`src/rtl/spart_send_queue_pkg.sv`:
```
// Shared definitions for the SPART send path: drain FSM encoding,
// SPART register addresses and the default queue depth.
package spart_send_queue_pkg;

  localparam int DEFAULT_DEPTH = 4;

  localparam logic [1:0] ST_IDLE  = 2'd0;
  localparam logic [1:0] ST_WRITE = 2'd1;
  localparam logic [1:0] ST_GAP   = 2'd2;

  localparam logic [2:0] SPART_ADDR_TX      = 3'h0;
  localparam logic [2:0] SPART_ADDR_STATUS  = 3'h1;
  localparam logic [2:0] SPART_ADDR_BAUD_LO = 3'h2;
  localparam logic [2:0] SPART_ADDR_BAUD_HI = 3'h3;

  // A write is followed by one idle cycle before the next pop can be considered.
  function automatic logic [1:0] drain_next(input logic [1:0] st, input logic start);
    case (st)
      ST_IDLE:  drain_next = start ? ST_WRITE : ST_IDLE;
      ST_WRITE: drain_next = ST_GAP;
      default:  drain_next = ST_IDLE;
    endcase
  endfunction

endpackage

```
`src/rtl/sync_fifo_ptr.sv`:
```
// Pointer, occupancy and full/empty bookkeeping for a power-of-two circular buffer.
module sync_fifo_ptr
  import spart_send_queue_pkg::*;
#(
  parameter int DEPTH = DEFAULT_DEPTH
) (
  input  logic                       clk,
  input  logic                       rst_n,
  input  logic                       push_req,
  input  logic                       pop,
  output logic                       push,
  output logic [$clog2(DEPTH)-1:0]   wr_ptr,
  output logic [$clog2(DEPTH)-1:0]   rd_ptr,
  output logic [$clog2(DEPTH):0]     count,
  output logic                       full,
  output logic                       empty
);

  localparam int AW = $clog2(DEPTH);
  localparam int CW = AW + 1;

  logic [AW-1:0] wr_ptr_reg;
  logic [AW-1:0] rd_ptr_reg;
  logic [CW-1:0] count_reg;

  // Flags come from the registered count only, so a pop never frees room
  // for a push on the same edge.
  assign full   = (count_reg == CW'(DEPTH));
  assign empty  = (count_reg == '0);
  assign push   = push_req && !full;
  assign wr_ptr = wr_ptr_reg;
  assign rd_ptr = rd_ptr_reg;
  assign count  = count_reg;

  always_ff @(posedge clk or negedge rst_n) begin
    if (!rst_n) begin
      wr_ptr_reg <= '0;
      rd_ptr_reg <= '0;
      count_reg  <= '0;
    end else begin
      if (push) wr_ptr_reg <= wr_ptr_reg + AW'(1);
      if (pop)  rd_ptr_reg <= rd_ptr_reg + AW'(1);
      case ({push, pop})
        2'b10:   count_reg <= count_reg + CW'(1);
        2'b01:   count_reg <= count_reg - CW'(1);
        default: count_reg <= count_reg;
      endcase
    end
  end

endmodule

```
`src/rtl/spart_send_queue.sv`:
```
// Queues EX-stage SPART send requests and drains them as single-cycle
// register writes, at most one every three cycles.
module spart_send_queue
  import spart_send_queue_pkg::*;
#(
  parameter int DEPTH  = DEFAULT_DEPTH,
  parameter int DATA_W = 16
) (
  input  logic                     clk,
  input  logic                     rst_n,
  input  logic                     send,
  input  logic [2:0]               spart_addr,
  input  logic [DATA_W-1:0]        send_data,
  output logic                     full,
  output logic                     empty,
  output logic [$clog2(DEPTH):0]   count,
  input  logic                     tx_ready,
  output logic                     tx_wr,
  output logic [2:0]               tx_addr,
  output logic [DATA_W-1:0]        tx_data
);

  localparam int AW = $clog2(DEPTH);
  localparam int EW = DATA_W + 3;

  logic [EW-1:0]     mem [DEPTH];
  logic [AW-1:0]     wr_ptr;
  logic [AW-1:0]     rd_ptr;
  logic              push;
  logic              pop;
  logic [1:0]        state_reg;
  logic [1:0]        state_next;
  logic [2:0]        tx_addr_reg;
  logic [DATA_W-1:0] tx_data_reg;

  sync_fifo_ptr #(.DEPTH(DEPTH)) u_ptr (
    .clk      (clk),
    .rst_n    (rst_n),
    .push_req (send),
    .pop      (pop),
    .push     (push),
    .wr_ptr   (wr_ptr),
    .rd_ptr   (rd_ptr),
    .count    (count),
    .full     (full),
    .empty    (empty)
  );

  assign pop        = (state_reg == ST_IDLE) && !empty && tx_ready;
  assign state_next = drain_next(state_reg, pop);
  // Decoded from the state register so reset drops the strobe immediately.
  assign tx_wr      = (state_reg == ST_WRITE);
  assign tx_addr    = tx_addr_reg;
  assign tx_data    = tx_data_reg;

  always_ff @(posedge clk) begin
    if (push) mem[wr_ptr] <= {spart_addr, send_data};
  end

  always_ff @(posedge clk or negedge rst_n) begin
    if (!rst_n) begin
      state_reg   <= ST_IDLE;
      tx_addr_reg <= SPART_ADDR_TX;
      tx_data_reg <= '0;
    end else begin
      state_reg <= state_next;
      if (pop) {tx_addr_reg, tx_data_reg} <= mem[rd_ptr];
    end
  end

endmodule
```
`config.mk`:
```
export PLATFORM = asap7
export DESIGN_NAME = spart_send_queue
export DESIGN_NICKNAME = d
export VERILOG_FILES = /design/src/rtl/spart_send_queue_pkg.sv /design/src/rtl/sync_fifo_ptr.sv /design/src/rtl/spart_send_queue.sv
export SDC_FILE = /design/constraint.sdc
export NUM_CORES = 1
export LEC_CHECK = 0
export ABC_AREA = 1
export BUFFER_PORTS_ARGS = -buffer_cell BUFx2_ASAP7_75t_R
export CAP_MARGIN = 25
export CORE_AREA = 1 1 16.6 16.8
export CORNER = WC
export DETAILED_ROUTE_END_ITERATION = 12
export DIE_AREA = 0 0 17.6 17.8
export PLACE_DENSITY = 0.45
export SLEW_MARGIN = 20
export SYNTH_ARGS = -nofsm -noshare
export SYNTH_HDL_FRONTEND = slang
export SYNTH_SLANG_ARGS = --single-unit
export TNS_END_PERCENT = 1
```
`constraint.sdc`:
```
# times in ps, capacitances in fF
create_clock -name clk -period 390 [get_ports clk]
set_clock_uncertainty 5 [all_clocks]
set_input_delay 19.5 -clock clk [delete_from_list [all_inputs] [get_ports clk]]
set_output_delay 19.5 -clock clk [all_outputs]
set_load 5 [all_outputs]
```
# Yosys cells after proc, flatten, opt, wreduce, memory -nomap -nowiden
# Memories as Yosys holds them, arrays and structs flattened. A register that Yosys moved wholly into a read port is not among the register bits.
# Cells that the tools add are included.
# totals
ff_bits	9
latch_bits	0
ramBits	76
mem_bits_ro	0
inputBits	23
output_inout_bits	25
wordCells	27
mem_count	1
# classes
addsub	4
n_mul	0
n_div	0
n_lt_le_gt_ge	0
eq_ne	4
shift	0
n_mux	5
bitwise_logic	0
reduce_logical	9
# mem_list
memory	depth	word_bits	read_ports	rd_clocked_by_memory_dff	wr	line	source
mem	4	19	1	1	1	spart_send_queue.sv:26	logic [EW-1:0] mem [DEPTH];
# op_table
operator	n
$pmux W3 S2	1
$add A2 B1 Y2 const B	2
$eq A2 B1 Y1 const B	2
$pmux W2 S2	1
$add A3 B1 Y3 const B	1
$eq A3 B3 Y1 const B	1
$logic_and A1 B1 Y1	3
$logic_not A1 Y1	3
$logic_not A3 Y1	1
$mux W1	3
$sub A3 B1 Y3 const B	1
$eq A2 B2 Y1 const B	1
$logic_not A2 Y1	1
$reduce_bool A2 Y1	1

# Depth between registers and ports, before layout
# Gate-level depths: netlist (run 1).
# depth
ltp_word	6
ltp_mapped	9
mapped_depth_nobuf	6

# Cells and area by module
# Synthesis (run 1) repeated with hierarchy kept, for this count alone.
# hier_totals
cells_unflattened	550
area_unflattened_um2	73.775
# modules_own_cells
mod	n_inst	cells_each	area_per_inst_um2	seq_area_each_um2
spart_send_queue	1	506	67.637	30.122
sync_fifo_ptr	1	44	6.138	2.654

# Worst setup path after synthesis (run 1)
# Ideal clock, no wire load.
# synth_path
path_kind	register to register
from	register u_ptr.count_reg[2] (netlist: u_ptr.count[2])
to	memory mem[3][11] (netlist bit)
setup_time_ps	29.9
arrival_time_ps	373.3
t_required_ps	355.1
path_slack_ps	-18.2
stages_incl_launch_ff	8
path_buffers	2
period_less_slack_ps	408.2
path_cell_list	DFFASRHQNx1 > INVx2 > AOI21x1 > NAND2x2 > NOR2x2 > BUFx6f > BUFx6f > OAI21x1
# synth_via
elab_chain_len	5
# synth_lines
item	line	source
from (decl)	sync_fifo_ptr.sv:24	logic [CW-1:0] count_reg;
from (signal assigned)	sync_fifo_ptr.sv:44	2'b10: count_reg <= count_reg + CW'(1);
from (signal assigned)	sync_fifo_ptr.sv:45	2'b01: count_reg <= count_reg - CW'(1);
from (signal assigned)	sync_fifo_ptr.sv:46	default: count_reg <= count_reg;
$eq A3 B3 Y1	sync_fifo_ptr.sv:28	assign full = (count_reg == CW'(DEPTH));
$logic_not A1 Y1	sync_fifo_ptr.sv:30	assign push = push_req && !full;
$logic_and A1 B1 Y1	sync_fifo_ptr.sv:30	
$mux W1	spart_send_queue.sv:57	if (push) mem[wr_ptr] <= {spart_addr, send_data};
$mux W1 (implied by the code)	spart_send_queue.sv:57	
to (decl)	spart_send_queue.sv:26	
# No other way between the ends.

# Worst setup path in the final report (run 1)
# layout_path
from	register u_ptr.count_reg[0] (netlist: u_ptr.count[0])
to	memory mem[3][9] (netlist bit)
# The elaborated chain is that of the path after synthesis.

==> metrics.log, run 1 <==
INFO  metric yosys-top-cells-count = 76 x DFFHQNx1_ASAP7_75t_R, 67 x OAI21x1_ASAP7_75t_R, 62 x NAND2x1_ASAP7_75t_R, 58 x AO21x1_ASAP7_75t_R, 55 x INVx1_ASAP7_75t_R
INFO  metric cp-startpoint = u_ptr.count[0]
INFO  metric grt_util_overall = 5.718%
INFO  metric clockRootBuffer = BUFx4_ASAP7_75t_R
INFO  metric fillCellCount = about 1200
INFO  metric area_growth = 22.03%
INFO  metric chipHeight = 17.80 um
INFO  metric firstDrtPassIters = 3
INFO  metric crit_path_kind = reg -> reg
INFO  metric fin_total_pwr = 1.435 mW
INFO  metric cts-buffers-inserted = 9
INFO  metric fin_crit_sh = 101.2%
INFO  metric failed_checks = negative setup slack
INFO  metric ys_top_cells_by_area = DFFHQNx1_ASAP7_75t_R 31%, DFFASRHQNx1_ASAP7_75t_R 15%, OAI21x1_ASAP7_75t_R 11%, NAND2x1_ASAP7_75t_R 7.6%, AO21x1_ASAP7_75t_R 7.1%
INFO  metric cellLeakagePower = 945.4 nW
INFO  metric fin_nets = 683
INFO  metric hold_violations = 0
INFO  metric wirelength = 1446 um
INFO  metric routabilityCongestion = 0.5328
INFO  metric power.density_cell_area = 16450 nW/um2
INFO  metric irDropWorstVdd = 4.257 mV
INFO  metric route.vias.total = 4620
INFO  metric routedWlPerCell = 1.851 um
INFO  metric worstHoldPathCells = 5
INFO  metric coreArea = 243.5 um2
INFO  metric drc_violation_count_after_routing = 0
INFO  metric reg2reg_from = u_ptr.count[0]
INFO  metric final_design_area_no_fill = 87.22 um2
INFO  metric grt_pass1_wl = 2246 um
INFO  metric critical_path_start_type = flop
INFO  metric p_comb_share = 50.1%
INFO  metric ctsLongestPathBuffers = 2
INFO  metric core.rowCount = 58
INFO  metric worst_setup_hold_path_clk_slew = ~48 ps
INFO  metric fin_ws = -4.732 ps
INFO  metric maxClockFrequency = 2.533 GHz
INFO  metric detailedPlacementHpwl = 1017 um
INFO  metric synth_async_reset_ratio = between 20% and 30%
INFO  metric final_antenna_net_count = 0
INFO  metric report.final.slew_viol_count = 0
INFO  metric num_antenna_cells = 0
INFO  metric first_iter_violations = 45
INFO  metric synth_largest_area_cell = DFFHQNx1_ASAP7_75t_R
INFO  metric rsz0062_at_grt = yes
INFO  metric worst_ep_required_time = 461 ps
INFO  metric post_synth_inst_count = 512
INFO  metric worstPathMaxFanout = 14
INFO  metric max_h_tree_level = 3
INFO  metric layout.core_utilization = between 30% and 40%
INFO  metric synthesized_cell_area = 71.47 um2
INFO  metric dp_cells = 700
INFO  metric r2r_cells = 8
INFO  metric seq_area = approximately 33 um2
INFO  metric largest_reg_flops = 76
INFO  metric switchingPower = 550.7 uW
INFO  metric portBuffers = 47
INFO  metric count_of_different_cell_masters_after_synthesis = 26
INFO  metric postSynthAreaPerCell = around 0.14 um2
INFO  metric timing.critical_path.arrival = ~470 ps
INFO  metric finalSetupTns = -23.18 ps
INFO  metric synth_top_area_share = 31.01%
INFO  metric postSynthRegisterBits = 104
INFO  metric setup.worst_path.end_class = flop
INFO  metric drive_above_1_share = 34.74%
INFO  metric die_w = 17.60 um
INFO  metric power.share.clock = between 10% and 20%
INFO  metric numClockSinks = around 100
INFO  metric design.portCount = 48
INFO  metric min_from = spart_addr[0]
INFO  metric ys_dominant_reg_cell = DFFHQNx1_ASAP7_75t_R
INFO  metric cts_tree = done
INFO  metric tightest_slew = 209.8 ps
INFO  metric yosysWarningCount = 1
INFO  metric starting_density_of_the_core = 29.35%
INFO  metric post_layout_cell_count = 781
INFO  metric intPower = 883.5 uW
INFO  metric via_count_of_the_first_global_routing_pass = 4375
INFO  metric clk-insertion-delay-late = 101 ps
INFO  metric detailed_place.area = 78.86 um2
INFO  metric largest_net_degree_at_the_start_of_global_routing = 31
INFO  metric grt_overflow_total = 0
INFO  metric holdCritPathClass = in -> reg
INFO  metric synthMostInstantiatedCell = DFFHQNx1_ASAP7_75t_R
INFO  metric share_seq_of_total_power = 37.7%
INFO  metric multiInputGateArea = 32.98 um2
INFO  metric status = finished with violations
INFO  metric seq_area_frac_synth = 45.86%
INFO  metric route.detailed.vias_per_inst = 5.915
INFO  metric die_area = 313.3 um2
INFO  metric maxCapViolations = 0
INFO  metric final_setup_fails = 9
INFO  metric post-route-min-period = 394.7 ps
INFO  metric slew-limit-headroom = about a third
INFO  metric p_sw_share = between 30% and 40%
-- worst max-delay path: stages, from the launching register on --
cell and delay [ps]:
DFFASRHQNx1_ASAP7_75t_R 114, BUFx3_ASAP7_75t_R 41, AND2x4_ASAP7_75t_R 31, AOI21x1_ASAP7_75t_R 35, NAND2x2_ASAP7_75t_R 29, NOR2x2_ASAP7_75t_R 28
BUFx6f_ASAP7_75t_R 46, NAND2x1_ASAP7_75t_R 23, OAI21x1_ASAP7_75t_R 14
-- area by class of cell --
| class | instances | share of cell area, % |
|---|---|---|
| inverter | 56 | 2.859 |
| tap | 116 | 3.878 |
| sequential | 104 | 37.58 |
| clock inverter | 3 | 0.3511 |
| tie | 28 | 1.404 |
| multi-input combinational | 317 | 37.81 |
| clock buffer | 13 | 2.374 |
| timing repair buffer | 144 | 13.74 |
-- power by group through the flow --
stage | combinational [mW] | clock [mW] | sequential (mW)
after floorplan | 0.583 | 0 | 0.546
after global placement | 0.680 | 0 | 0.555
after detailed placement | 0.682 | 0 | 0.556
after CTS | 0.701 | 0.178 | 0.544
after global routing | 0.762 | 0.185 | 0.549
final | 0.719 | 0.175 | 0.541
-- metal layers --
layer | routed length (um) | GRT usage [%] | share of wire (%) | vias to the layer above
M7 | 0 | 0 | 0 | -
M6 | 0 | 0 | 0 | 0
M5 | 35 | 1.751 | 2.4 | 0
M4 | 63 | 1.227 | 4.4 | 34
M3 | 703 | 11.17 | 49 | 132
M2 | 644 | 13.86 | 45 | 2541
M1 | - | - | - | 1913
-- repair_timing --
item | CTS | global route
setup endpoints to repair | 65 | 85
gates cloned | 0 | 1
gates resized for setup | 11 | 19
setup buffers | 4 | 6
hold buffers | 50 | 4
pin swaps | 2 | 4
hold endpoints to repair | 107 | 5
-- through the flow --
| step | setup slack [ps] | hold WS, ps |
|---|---|---|
| 2_1_floorplan | -11.43 | -13.75 |
| 3_3_place_gp | -2.857 | 60.93 |
| 3_5_place_dp | -7.099 | 61.11 |
| 4_1_cts | -13.89 | 0.06092 |
| 5_1_grt | -17.75 | 0.8667 |
| 6_report | -4.732 | 4.716 |
-- kinds of logic after synthesis --
group | after synthesis | synth area share (%)
buffers and inverters | 90 | 8.792
AOI/OAI and AO/OA | 177 | 26.76
DFF | 104 | 45.86
other | 1 | 0.06120
and+or+nand+nor | 134 | 17.18
xor gates and xnor gates | 6 | 1.346
-- worst paths after layout --
| kind | to | slack, ps |
|---|---|---|
| max | mem[3][9] | -5 |
| min in group asynchronous | tx_data[0] | 16 |
| min reg2reg | mem[2][9] | 69 |
| min | mem[1][16] | 5 |
| max in group asynchronous | tx_data[13] | 312 |
| max reg2reg | mem[3][9] | -5 |
-- cells in the final DEF, fill, tap and decap left out, types with 2 or more instances in the layout --
cell type,n
AND2x2_ASAP7_75t_R,26
AO21x1_ASAP7_75t_R,58
AOI21x1_ASAP7_75t_R,16
AOI22x1_ASAP7_75t_R,8
BUFx2_ASAP7_75t_R,119
BUFx24_ASAP7_75t_R,2
BUFx3_ASAP7_75t_R,8
BUFx4_ASAP7_75t_R,9
BUFx6f_ASAP7_75t_R,15
DFFASRHQNx1_ASAP7_75t_R,28
DFFHQNx1_ASAP7_75t_R,76
INVx1_ASAP7_75t_R,53
INVx2_ASAP7_75t_R,3
INVx5_ASAP7_75t_R,3
NAND2x1_ASAP7_75t_R,55
NAND2x2_ASAP7_75t_R,10
NOR2x1_ASAP7_75t_R,35
NOR2x2_ASAP7_75t_R,2
OA21x2_ASAP7_75t_R,20
OAI21x1_ASAP7_75t_R,67
OAI22x1_ASAP7_75t_R,8
TIEHIx1_ASAP7_75t_R,28
XOR2x2_ASAP7_75t_R,6
(Power assumes the default switching activity.)
==> run 2, diff against run 1 <==
--- a/config.mk
+++ b/config.mk
@@ -8,11 +8,14 @@
 export ABC_AREA = 1
 export BUFFER_PORTS_ARGS = -buffer_cell BUFx2_ASAP7_75t_R
 export CAP_MARGIN = 25
+export CELL_PAD_IN_SITES_DETAIL_PLACEMENT = 1
+export CELL_PAD_IN_SITES_GLOBAL_PLACEMENT = 1
 export CORE_AREA = 1 1 16.6 16.8
 export CORNER = WC
 export DETAILED_ROUTE_END_ITERATION = 12
 export DIE_AREA = 0 0 17.6 17.8
-export PLACE_DENSITY = 0.45
+export PLACE_DENSITY = 0.53
+export SKIP_CTS_REPAIR_TIMING = 1
 export SLEW_MARGIN = 20
 export SYNTH_ARGS = -nofsm -noshare
 export SYNTH_HDL_FRONTEND = slang
==> metrics.log, run 2 (same netlist as run 1, synthesis figures left out) <==
INFO  metric slew-limit-headroom = 33.41%
INFO  metric route.vias.total = 4631
INFO  metric detailedPlacementHpwl = between 1000 and 1500 um
INFO  metric largest_reg_flops = 76
INFO  metric max_h_tree_level = 3
INFO  metric rsz0062_at_grt = yes
INFO  metric power.density_cell_area = around 16000 nW/um2
INFO  metric cellLeakagePower = 934.2 nW
INFO  metric drc_violation_count_after_routing = 0
INFO  metric maxCapViolations = 0
INFO  metric critical_path_start_type = flop
INFO  metric irDropWorstVdd = between 5 and 6 mV
INFO  metric die_w = 17.60 um
INFO  metric clockRootBuffer = BUFx4_ASAP7_75t_R
INFO  metric via_count_of_the_first_global_routing_pass = 4507
INFO  metric final_setup_fails = 0
INFO  metric portBuffers = 47
INFO  metric numClockSinks = roughly 100
INFO  metric core.rowCount = 58
INFO  metric largest_net_degree_at_the_start_of_global_routing = 29
INFO  metric fin_nets = 675
INFO  metric crit_path_kind = reg -> reg
INFO  metric hold-worst-slack = 3.616 ps
INFO  metric worst_ep_required_time = 478 ps
INFO  metric path_cells = BUFx6f -> NAND2x2 -> OAI21x1 -> OR3x2 -> BUFx12f -> NAND2x1 -> OAI21x1
INFO  metric dp_cells = approximately 700
INFO  metric clk-insertion-delay-late = 97 ps
INFO  metric cpLargestDelayFamily = simple AND/OR/NAND/NOR gates
INFO  metric worst_setup_hold_path_clk_slew = 45 ps
INFO  metric layout.core_utilization = 35.34%
INFO  metric fin_total_pwr = around 1.4 mW
INFO  metric post_layout_cell_count = 773
INFO  metric coreArea = 243.5 um2
INFO  metric design.portCount = 48
INFO  metric ctsLongestPathBuffers = 2
INFO  metric layout_commonest_cell = BUFx2_ASAP7_75t_R
INFO  metric hold_violations = 0
INFO  metric firstDrtPassIters = 3
INFO  metric path_common_cell = OAI21x1_ASAP7_75t_R
INFO  metric final_cell_mix = 109 x BUFx2_ASAP7_75t_R, 76 x DFFHQNx1_ASAP7_75t_R, 67 x OAI21x1_ASAP7_75t_R
INFO  metric grt_util_overall = under 10%
INFO  metric grt_pass1_wl = ~2300 um
INFO  metric timing.critical_path.arrival = 478 ps
INFO  metric report.final.slew_viol_count = 0
INFO  metric die_area = 313.3 um2
INFO  metric final_antenna_net_count = 0
INFO  metric fin_crit_sh = 99.99%
INFO  metric first_iter_violations = 36
INFO  metric worstPathMaxFanout = 18
INFO  metric wirelength = approximately 1500 um
INFO  metric maxClockFrequency = 2.564 GHz
INFO  metric routedWlPerCell = about 1.9 um
INFO  metric post-route-min-period = 390.0 ps
INFO  metric cts-buffers-inserted = 9
INFO  metric routabilityCongestion = 0.5134
INFO  metric cts_tree = done
INFO  metric cp_num_buf_inv = 2
INFO  metric cpMaxStageDelayCell = DFFASRHQNx1_ASAP7_75t_R
INFO  metric grt_overflow_total = 0
INFO  metric chipHeight = about 18 um
INFO  metric num_antenna_cells = 0
INFO  metric setup.worst_path.end_class = flop
INFO  metric holdCritPathClass = in -> reg
INFO  metric tightest_slew = between 200 and 250 ps
INFO  metric status = finished clean
INFO  metric max_stage_delay = between 100 and 150 ps
INFO  metric route.detailed.vias_per_inst = around 6
INFO  metric area_growth = 20.42%
INFO  metric drive_above_1_share = between 30 and 40%
INFO  metric starting_density_of_the_core = 29.35%
## run 2: cell count changes in the layout (fill, tap and decap cells not counted), moves of 3 or more
cell                 delta
BUFx2_ASAP7_75t_R      -10
NAND2x1_ASAP7_75t_R     +6
NAND2x2_ASAP7_75t_R     -6
INVx5_ASAP7_75t_R       -3
## run 2: cell type report
cell class                      count  area, um2
Clock inverter                      2     0.1458
Timing Repair Buffer              136      11.80
Inverter                           56      2.464
Fill cell                        1427      157.5
Multi-Input combinational cell    317      32.69
Tap cell                          116      3.383
Clock buffer                       14      1.589
Sequential cell                   104      32.78
Tie cell                           28      1.225
## run 2: through the flow
stage	TNS (ps)	area, um2	setup slack, ps
floorplan	-281.0	72.77	-11.43
CTS	-137.8	81.11	-24.81
global route	-488.0	86.07	-15.36
finish	0	86.07	0.02059
global placement	0	79.37	1.352
detailed placement	-41.05	79.37	-6.199
## run 2: power by group
group / leakage [nW] / internal, mW / switching (mW)
clock network: 29.2 / 0.0587 / 0.0809
registers: 300 / 0.466 / 0.0736
logic: 605 / 0.332 / 0.389
total: 934 / 0.857 / 0.543
## run 2: worst min-delay path, cell delays in order
cell and delay [ps]:
BUFx2_ASAP7_75t_R 23, BUFx2_ASAP7_75t_R 26, BUFx2_ASAP7_75t_R 31, NAND2x1_ASAP7_75t_R 20
OAI21x1_ASAP7_75t_R 12
## run 2: final timing paths
path                                startpoint  slack (ps)  cells after the start          to
worst max register to register  u_ptr.count[1]        0.02                      7   mem[0][8]
worst max-delay path            u_ptr.count[1]        0.02                      7   mem[0][8]
min in group asynchronous                rst_n          13                      4  tx_addr[2]
worst min-delay path             send_data[14]           4                      5  mem[3][14]
worst min register to register       mem[2][9]          70                      1   mem[2][9]
max in group asynchronous                rst_n         307                      4  tx_data[3]
## run 2: routing by layer
layer / share of wire, % / track usage [%] / routed length (um) / vias to the layer above
M7: 0 / 0 / 0 / -
M5: 2.0 / 1.546 / 29 / 0
M6: 0 / 0 / 0 / 0
M3: 49 / 11.62 / 723 / 90
M1: - / - / - / 1897
M4: 3.8 / 1.480 / 56 / 34
M2: 45 / 14.19 / 673 / 2610
